### config.mk
export PLATFORM = asap7
export DESIGN_NAME = uart_cfg
export DESIGN_NICKNAME = d
export VERILOG_FILES = /design/src/rtl/uart_cfg.sv
export SDC_FILE = /design/constraint.sdc
export NUM_CORES = 1
export LEC_CHECK = 0
export ABC_AREA = 1
export BUFFER_PORTS_ARGS = -buffer_cell BUFx2_ASAP7_75t_R
export CAP_MARGIN = 20
export CORE_ASPECT_RATIO = 0.5
export CORE_MARGIN = 1
export CORE_UTILIZATION = 45
export CORNER = TC
export DETAILED_ROUTE_END_ITERATION = 16
export PLACE_DENSITY = 0.72
export SETUP_SLACK_MARGIN = 15.0
export SLEW_MARGIN = 5
export SYNTH_ARGS = -nofsm -noshare
export SYNTH_HDL_FRONTEND = slang
export SYNTH_SLANG_ARGS = --single-unit
### constraint.sdc
# times in ps, capacitances in fF
create_clock -name clk -period 520 [get_ports clk]
set_input_delay 26 -clock clk [delete_from_list [all_inputs] [get_ports clk]]
set_output_delay 26 -clock clk [all_outputs]
set_load 2 [all_outputs]
### src/rtl/uart_cfg.sv
// Full-duplex UART with configurable data/stop bits, start-bit glitch rejection and RX error flags.
// Parity insertion and checking are compiled in only when UART_PARITY_EN is defined.
module uart_cfg #(
  parameter int CLKRATE   = 50000000,
  parameter int BAUDRATE  = 115200,
  parameter int DATA_BITS = 8,
  parameter int STOP_BITS = 1,
  parameter int PARITY    = 0
) (
  input  logic                 clk,
  input  logic                 rst,
  input  logic                 rx,
  output logic                 tx,
  input  logic                 tvalid,
  output logic                 tready,
  input  logic [DATA_BITS-1:0] tdata,
  output logic                 rvalid,
  input  logic                 rready,
  output logic [DATA_BITS-1:0] rdata,
  output logic                 rx_frame_err,
  output logic                 rx_parity_err,
  output logic                 rx_overrun
);

  localparam int BAUD_DIV = CLKRATE / BAUDRATE;
  localparam int CW = $clog2(BAUD_DIV);
  localparam int BW = $clog2(DATA_BITS);
`ifdef UART_PARITY_EN
  localparam bit PAR_EN = (PARITY != 0);
`else
  localparam bit PAR_EN = 1'b0;
`endif
  localparam bit PAR_ODD = (PARITY == 1);
  localparam logic STOP_LAST = (STOP_BITS == 2);
  localparam logic [CW-1:0] BIT_LAST  = CW'(BAUD_DIV - 1);
  localparam logic [CW-1:0] HALF_LAST = CW'(BAUD_DIV / 2 - 1);
  localparam logic [BW-1:0] IDX_LAST  = BW'(DATA_BITS - 1);

  typedef enum logic [2:0] {S_IDLE, S_START, S_DATA, S_PARITY, S_STOP} state_t;

  state_t               tx_state;
  logic [CW-1:0]        tx_cnt;
  logic [DATA_BITS-1:0] tx_shift;
  logic [BW-1:0]        tx_idx;
  logic                 tx_stop_idx;
  logic                 tx_par;
  logic                 tx_tick;

  assign tx_tick = (tx_cnt == '0);

  // tx is the registered image of the current state's line level, so the line lags the FSM by one clk
  always_ff @(posedge clk) begin
    if (!rst) begin
      tx_state    <= S_IDLE;
      tx_cnt      <= '0;
      tx_shift    <= '0;
      tx_idx      <= '0;
      tx_stop_idx <= 1'b0;
      tx_par      <= 1'b0;
      tx          <= 1'b1;
      tready      <= 1'b0;
    end else begin
      case (tx_state)
        S_START:  tx <= 1'b0;
        S_DATA:   tx <= tx_shift[0];
        S_PARITY: tx <= tx_par;
        default:  tx <= 1'b1;
      endcase
      case (tx_state)
        S_IDLE: begin
          if (tvalid && tready) begin
            tx_state <= S_START;
            tready   <= 1'b0;
            tx_shift <= tdata;
            tx_par   <= PAR_ODD ? ~^tdata : ^tdata;
            tx_cnt   <= BIT_LAST;
          end else begin
            tready <= 1'b1;
          end
        end
        S_START: begin
          if (tx_tick) begin
            tx_state <= S_DATA;
            tx_cnt   <= BIT_LAST;
            tx_idx   <= '0;
          end else tx_cnt <= tx_cnt - 1'b1;
        end
        S_DATA: begin
          if (tx_tick) begin
            tx_cnt   <= BIT_LAST;
            tx_shift <= tx_shift >> 1;
            if (tx_idx == IDX_LAST) begin
              tx_state    <= PAR_EN ? S_PARITY : S_STOP;
              tx_stop_idx <= 1'b0;
            end else tx_idx <= tx_idx + 1'b1;
          end else tx_cnt <= tx_cnt - 1'b1;
        end
        S_PARITY: begin
          if (tx_tick) begin
            tx_state    <= S_STOP;
            tx_cnt      <= BIT_LAST;
            tx_stop_idx <= 1'b0;
          end else tx_cnt <= tx_cnt - 1'b1;
        end
        S_STOP: begin
          if (tx_tick) begin
            if (tx_stop_idx == STOP_LAST) begin
              tx_state <= S_IDLE;
              tready   <= 1'b1;
            end else begin
              tx_stop_idx <= 1'b1;
              tx_cnt      <= BIT_LAST;
            end
          end else tx_cnt <= tx_cnt - 1'b1;
        end
        default: tx_state <= S_IDLE;
      endcase
    end
  end

  logic                 rx_meta, rxs;
  state_t               rx_state;
  logic [CW-1:0]        rx_cnt;
  logic [DATA_BITS-1:0] rx_shift;
  logic [BW-1:0]        rx_idx;
  logic                 rx_stop_idx;
  logic                 rx_ferr, rx_perr, rx_armed;
  logic                 rx_tick, rx_done;

  assign rx_tick = (rx_cnt == '0);
  assign rx_done = (rx_state == S_STOP) && rx_tick && (rx_stop_idx == STOP_LAST);

  always_ff @(posedge clk) begin
    if (!rst) begin
      rx_meta <= 1'b1;
      rxs     <= 1'b1;
    end else begin
      rx_meta <= rx;
      rxs     <= rx_meta;
    end
  end

  always_ff @(posedge clk) begin
    if (!rst) begin
      rx_state      <= S_IDLE;
      rx_cnt        <= '0;
      rx_shift      <= '0;
      rx_idx        <= '0;
      rx_stop_idx   <= 1'b0;
      rx_ferr       <= 1'b0;
      rx_perr       <= 1'b0;
      rx_armed      <= 1'b1;
      rvalid        <= 1'b0;
      rdata         <= '0;
      rx_frame_err  <= 1'b0;
      rx_parity_err <= 1'b0;
      rx_overrun    <= 1'b0;
    end else begin
      case (rx_state)
        S_IDLE: begin
          if (rxs) rx_armed <= 1'b1;
          if (!rxs && rx_armed) begin
            rx_state <= S_START;
            rx_cnt   <= HALF_LAST;
          end
        end
        S_START: begin
          if (rx_tick) begin
            if (rxs) rx_state <= S_IDLE;
            else begin
              rx_state <= S_DATA;
              rx_cnt   <= BIT_LAST;
              rx_idx   <= '0;
              rx_ferr  <= 1'b0;
              rx_perr  <= 1'b0;
            end
          end else rx_cnt <= rx_cnt - 1'b1;
        end
        S_DATA: begin
          if (rx_tick) begin
            rx_shift <= {rxs, rx_shift[DATA_BITS-1:1]};
            rx_cnt   <= BIT_LAST;
            if (rx_idx == IDX_LAST) begin
              rx_state    <= PAR_EN ? S_PARITY : S_STOP;
              rx_stop_idx <= 1'b0;
            end else rx_idx <= rx_idx + 1'b1;
          end else rx_cnt <= rx_cnt - 1'b1;
        end
        S_PARITY: begin
          if (rx_tick) begin
            rx_perr     <= (^{rx_shift, rxs}) != PAR_ODD;
            rx_state    <= S_STOP;
            rx_cnt      <= BIT_LAST;
            rx_stop_idx <= 1'b0;
          end else rx_cnt <= rx_cnt - 1'b1;
        end
        S_STOP: begin
          if (rx_tick) begin
            if (!rxs) rx_ferr <= 1'b1;
            if (rx_stop_idx == STOP_LAST) begin
              rx_state <= S_IDLE;
              // a break must go high again before the next start bit is accepted
              if (rx_ferr || !rxs) rx_armed <= 1'b0;
            end else begin
              rx_stop_idx <= 1'b1;
              rx_cnt      <= BIT_LAST;
            end
          end else rx_cnt <= rx_cnt - 1'b1;
        end
        default: rx_state <= S_IDLE;
      endcase

      if (rx_done) begin
        rvalid        <= 1'b1;
        rdata         <= rx_shift;
        rx_frame_err  <= rx_ferr | ~rxs;
        rx_parity_err <= PAR_EN & rx_perr;
        rx_overrun    <= rvalid & ~rready;
      end else if (rvalid && rready) begin
        rvalid        <= 1'b0;
        rx_frame_err  <= 1'b0;
        rx_parity_err <= 1'b0;
        rx_overrun    <= 1'b0;
      end
    end
  end

endmodule

==> metrics.cfg, run 1 <==
[outcome]
status=finished clean

[logic_synthesis]
synthSimpleGateAreaFrac=0.2796
synth-compound-area-share=0.2661
synth_fa_ha_area_frac=0
syn_area_sq_um=56.94
avgSynthCellArea_sq_um=0.1265
synth_ff_type=DFFHQNx1
synthCells=450
synth_top_area_share=0.3278
ys.warnings.count=1
synth_area_leaders=DFFHQNx1 (33%), AOI21x1 (12%), OAI21x1 (9.2%)
ys_ff_latch=64
yosysUniqueCellTypes=30
synth-xor-area-share=0.04507
synth_comb_area_leader=simple AND/OR/NAND/NOR gates
synth_nets=463
ys_top_cells_by_count=DFFHQNx1 (64), AOI21x1 (58), INVx1 (55)
yosys.area.top_type=DFFHQNx1
synth-seq-area-share=0.3278
synth.most_common_cell=DFFHQNx1
synth-async-reset-ratio=0

[sta]
skew_ps=4.536
fmax_mhz=2907
finalSetupViolations=0
slew_headroom=0.2080
min_period_ps=344.0
fin_tns_setup_ps=0
rsz0062_at_grt=no
finalHoldViolCount=0
worst_pin_slew_ps=253.5
slew_violations=0
timing.final.crit_share=0.6615

[global_routing]
grt_max_degree=38
grt_pass1_wl_um=1438
grt_overflow=0
grt_use_total=0.06090
grt_pass1_vias=3348

[worst_setup_path]
reg2reg_depth=6
worstPathRequired_ps=579
path_buf_inv=1
worstReg2RegStart=rx_state[1]
worst_path_largest_cell_delay_ps=94
worstSetupPathType=reg2reg
r2r_slack_ps=176
critPathMaxFanout=20
crit_top_cell=NOR2x1
slowest_stage=NOR2x1
crit_path_cell_trace=NAND2x1, NOR2x1, INVx1, NOR2x1, OAI21x1, AO21x2
critPathLaunchType=flip-flop
cp-end-kind=flip-flop
reg2reg_to=rx_armed
critical_path.top_delay_family=simple AND/OR/NAND/NOR gates
cp_num_cells=6
cp.arrival_ps=403

[clocking]
insertion_delay_ps=63
cts_tree=built
cts.clk_slew.worst_paths_ps=22
clock_sinks=64
numCtsBuffers=9
cts_max_level=3
cts_root_buf=BUFx4
cts_buffer_depth=2

[placed_design]
hpwl_um=605.3
io_buffers=25
gp_congestion=0.5180
dpl_cell_area_sq_um=59.05

[floorplanning]
num_rows=29
io_pins=27
die_w_um=17.91
core_sq_um=124.3
start_util=0.4580
die_y_um=9.954
dieArea_sq_um=178.2

[finish]
antennaDiodeCount=0
fin_area_sq_um=62.18
syn_to_final_growth_pct=9.219
final_nets=488
drive_gt1_frac=0.2317
fin_util=0.5002

[pwr]
leakagePower_nw=52.20
peakVddDrop_uv=3325
power_density_nw_per_um2=11350

[min_path]
worstHoldStart=tdata[6]
worstHoldEndpoint=tx_shift[6]
holdPathStages=4
hold_path_class=in2reg

[routing]
first_pass_iters=2
ant_nets=0
wl_per_cell_um=1.521
vias=3412
drt-initial-drc-count=76
routed_wirelength_um=817
avgViaCountPerCell=6.354
drc=0

[flow_run]
cap_violations=0

==> registers in the layout, indices dropped and copies added, names as in the netlist, 3 cells and up <==
register,count
rdata,8
rx_cnt,9
rx_idx,3
rx_shift,8
rx_state,3
tx_cnt,9
tx_idx,3
tx_shift,8
tx_state,3
==> cell type report <==
cell class                 count  area, sq um
clock buffer                  15        2.843
multi-input combinational    304        33.64
inverter                      64        3.018
tie                            1      0.04374
fill                         652        62.13
sequential                    64        18.66
tap                           58        1.691
timing repair buffer          31        2.289
==> kinds of logic (layout without fill, tap and decap cells) <==
kind of cell	after synthesis	in the layout
and+or+nand+nor	153	153
buffers and inverters	81	110
AOI/OAI and AO/OA	135	135
other	1	1
DFF	64	64
xor gates and xnor gates	16	16
==> through the flow <==
stage          setup WS [ps]  hold slack (ps)  instances  total power, W
2_1_floorplan          246.5            35.66        450       0.0005265
3_3_place_gp           186.0            52.39        518       0.0005429
3_5_place_dp           179.7            52.03        518       0.0005448
4_1_cts                176.1            1.052        536       0.0007094
5_1_grt                161.7            4.252        537       0.0007314
6_report               176.0            6.405        537       0.0007060
==> power breakdown <==
part | leakage (nW) | switching [W] | internal, W
Combinational | 33.9 | 0.000206 | 0.000115
Sequential | 14.2 | 0.0000297 | 0.000187
Clock | 4.14 | 0.0000558 | 0.000112
Total | 52.2 | 0.000292 | 0.000414
==> layer usage <==
layer  up-vias  GRT usage  routed length [um]
M6           0          0                   0
M3          68     0.1190                 391
M1        1484          -                   -
M5           0    0.01673                  19
M4          22    0.02216                  35
M2        1838     0.1377                 371
M7           -          0                   0
==> cells in the final DEF (no fill, tap or decap), types with 3 or more instances in the layout <==
cell / netlist / routed
NOR2x1: 45 / 45
INVx2: 7 / 7
OR3x1: 3 / 3
NAND2x2: 5 / 5
OR2x2: 4 / 4
AOI21x1: 58 / 58
BUFx4: 0 / 9
BUFx2: 8 / 29
XOR2x2: 14 / 14
AND3x1: 8 / 8
BUFx24: 0 / 3
NOR2x2: 10 / 10
NAND3x1: 9 / 9
BUFx10: 0 / 3
OAI21x1: 45 / 45
AND2x2: 10 / 10
AO21x1: 22 / 22
NOR3x1: 5 / 5
OA21x2: 6 / 6
DFFHQNx1: 64 / 64
NAND2x1: 50 / 50
INVx1: 55 / 55
==> how the worst max path moves through the flow <==
stage                     slack [ps]          end         from
final                            176     rx_armed  rx_state[1]
after global routing             162     rx_armed  rx_state[1]
after CTS                        176     rx_armed  rx_state[1]
after detailed placement         180     rx_armed    rx_cnt[4]
after global placement           186     rx_armed  rx_state[1]
after floorplan                  246  tx_shift[0]    tx_cnt[0]
==> worst register-to-register path: stages (launching register included) <==
cell,delay (ps)
DFFHQNx1,91
NAND2x1,27
NOR2x1,31
INVx1,23
NOR2x1,94
OAI21x1,41
AO21x2,35
==> what timing repair did <==
action | CTS | global route
hold buffers | 3 | 1
endpoints found under the hold margin | 4 | 1
setup buffers | 0 | 0
gates resized for setup | 0 | 0
No activity file was read; power rests on OpenSTA's default activity.
==> inputs of run 2 (changes only) <==
==> constraint.sdc (replaced) <==
# times in ps, capacitances in fF
create_clock -name clk -period 335 [get_ports clk]
set_input_delay 16.75 -clock clk [delete_from_list [all_inputs] [get_ports clk]]
set_output_delay 16.75 -clock clk [all_outputs]
set_load 2 [all_outputs]
==> run 2 against run 1 <==
Critical path depth rose by 1. Total power rose by 44%. Sequential share of layout area fell by 0.13 points. Non-clock buffer count rose by 16. Register-to-register slack got worse by 140 ps. Routed wire length rose by 1.8%. Fmax rose by 15%. Largest cell class unchanged. Largest power group unchanged.
==> metrics.cfg, run 2 (same netlist as run 1, synthesis figures left out) <==
[worst_setup_path]
cp-end-kind=flip-flop  ; unchanged
critPathLaunchType=flip-flop  ; unchanged
critPathMaxFanout=15  ; was 20
worstSetupPathType=reg2reg  ; unchanged
cp.arrival_ps=355  ; was 403 ps
worstPathRequired_ps=392  ; was 579 ps

[placed_design]
post-place-ws_ps=41.46  ; was 179.7 ps
hpwl_um=620.3  ; was 605.3 um
io_buffers=25  ; unchanged
gp_congestion=0.5307  ; was 0.5180

[clocking]
cts_root_buf=BUFx4  ; unchanged
insertion_delay_ps=63  ; about the same
clock_sinks=64  ; unchanged
cts_buffer_depth=2  ; unchanged
cts_tree=built  ; unchanged
cts.clk_slew.worst_paths_ps=20  ; was 22 ps
numCtsBuffers=9  ; unchanged
cts_max_level=3  ; unchanged

[global_routing]
grt_max_degree=38  ; unchanged
grt_overflow=0  ; unchanged
grt_pass1_wl_um=1439  ; was 1438 um
grt_pass1_vias=3420  ; was 3348
grt_use_total=0.06156  ; was 0.06090

[routing]
routed_wirelength_um=832  ; was 817 um
wl_per_cell_um=1.505  ; was 1.521 um
avgViaCountPerCell=6.391  ; was 6.354
first_pass_iters=2  ; unchanged
drc=0  ; unchanged
ant_nets=0  ; unchanged
vias=3534  ; was 3412
drt-initial-drc-count=37  ; was 76

[finish]
reg_top3=rx_cnt: 9 flops, tx_cnt: 9 flops  ; unchanged
num-fill-cells=644  ; was 652
drive_gt1_frac=0.2566  ; was 0.2317
most-common-layout-cells=DFFHQNx1 (64), AOI21x1 (58), INVx1 (55)  ; unchanged
syn_to_final_growth_pct=9.680  ; was 9.219%
final_nets=504  ; was 488
antennaDiodeCount=0  ; unchanged
final_common_cell=DFFHQNx1  ; unchanged
layout.area.seq_sq_um=18.66  ; unchanged
multi_input_area_sq_um=33.64  ; unchanged

[min_path]
hold_path_class=in2reg  ; unchanged

[pwr]
leakagePower_nw=52.20  ; about the same
peakVddDrop_uv=6890  ; was 3325 uV
power_density_nw_per_um2=16280  ; was 11350 nW/um^2

[floorplanning]
num_rows=29  ; unchanged
die_y_um=9.954  ; unchanged
core_sq_um=124.3  ; unchanged
die_w_um=17.91  ; unchanged
dieArea_sq_um=178.2  ; unchanged
io_pins=27  ; unchanged
start_util=0.4580  ; unchanged

[sta]
min_period_ps=297.9  ; was 344.0 ps
fmax_mhz=3357  ; was 2907 MHz
skew_ps=4.503  ; was 4.536 ps
fin_ws_ps=37.14  ; was 176.0 ps
slew_headroom=0.4704  ; was 0.2080
finalSetupViolations=0  ; unchanged
fin_tns_setup_ps=0  ; unchanged
rsz0062_at_grt=no  ; unchanged
finalHoldViolCount=0  ; unchanged
timing.final.crit_share=0.8891  ; was 0.6615
slew_violations=0  ; unchanged
worst_pin_slew_ps=169.5  ; was 253.5 ps

[outcome]
status=finished clean  ; unchanged

[flow_run]
cap_violations=0  ; unchanged

## run 2: cell count changes in the layout (fill, tap and decap cells not counted), sizes merged
cell | previous run | this run
BUF | 46 | 61
INV | 64 | 65
## run 2: worst max-delay path, cell delays in order, from the launching register on
cell and delay (ps):
DFFHQNx1 68, NAND2x1 30, NOR2x1 32, NAND3x2 42
NOR2x1 45, BUFx6f 38, OAI21x1 18, AOI21x1 13
## run 2: path summary, 6_finish.rpt
check / startpoint / slack, ps / end / depth (start not counted)
hold / removal: tdata[5] / 4 / tx_shift[5] / 4
setup reg to reg: rx_cnt[4] / 37 / rdata[6] / 7
setup / recovery: rx_cnt[4] / 37 / rdata[6] / 7
hold reg to reg: rx_meta / 43 / rxs / 1
## run 2: through the flow
| step | util | hold WS (ps) | power [W] | cells | area [sq um] |
|---|---|---|---|---|---|
| 2_1_floorplan | - | 26.41 | 0.0008172 | 450 | 56.93 |
| 3_3_place_gp | 0.4818 | 45.84 | 0.0008524 | 527 | 59.89 |
| 3_5_place_dp | 0.4818 | 46.03 | 0.0008551 | 527 | 59.89 |
| 4_1_cts | 0.5018 | 0.004413 | 0.001023 | 552 | 62.37 |
| 5_1_grt | 0.5023 | 1.462 | 0.001057 | 553 | 62.45 |
| 6_report | 0.5023 | 3.798 | 0.001017 | 553 | 62.45 |
## run 2: where the power goes
part           internal, W  switching, W  total, W
logic             0.000186      0.000328  0.000514
clock network    0.0000904     0.0000807  0.000171
registers         0.000291     0.0000403  0.000332
total             0.000568      0.000449   0.00102
## run 2: cell type report
cell class	count	share of cell area
Clock buffer	14	0.02685
Inverter	64	0.04833
Tap cell	58	0.02708
Multi-Input combinational cell	304	0.5386
Clock inverter	1	0.001167
Tie cell	1	0.0007004
Timing Repair Buffer	47	0.05837
Sequential cell	64	0.2989
## run 2: routing by layer
layer	routed length [um]	track usage	up-vias
M6	0	0	0
M3	406	0.1263	95
M2	360	0.1299	1901
M5	16	0.01414	0
M1	-	-	1516
M4	49	0.02765	22
M7	0	0	-
## run 2: what timing repair did
action | in CTS | in global routing
hold buffers | 10 | 1
setup buffers | 0 | 0
resized for setup | 0 | 0
endpoints found under the hold margin | 9 | 1
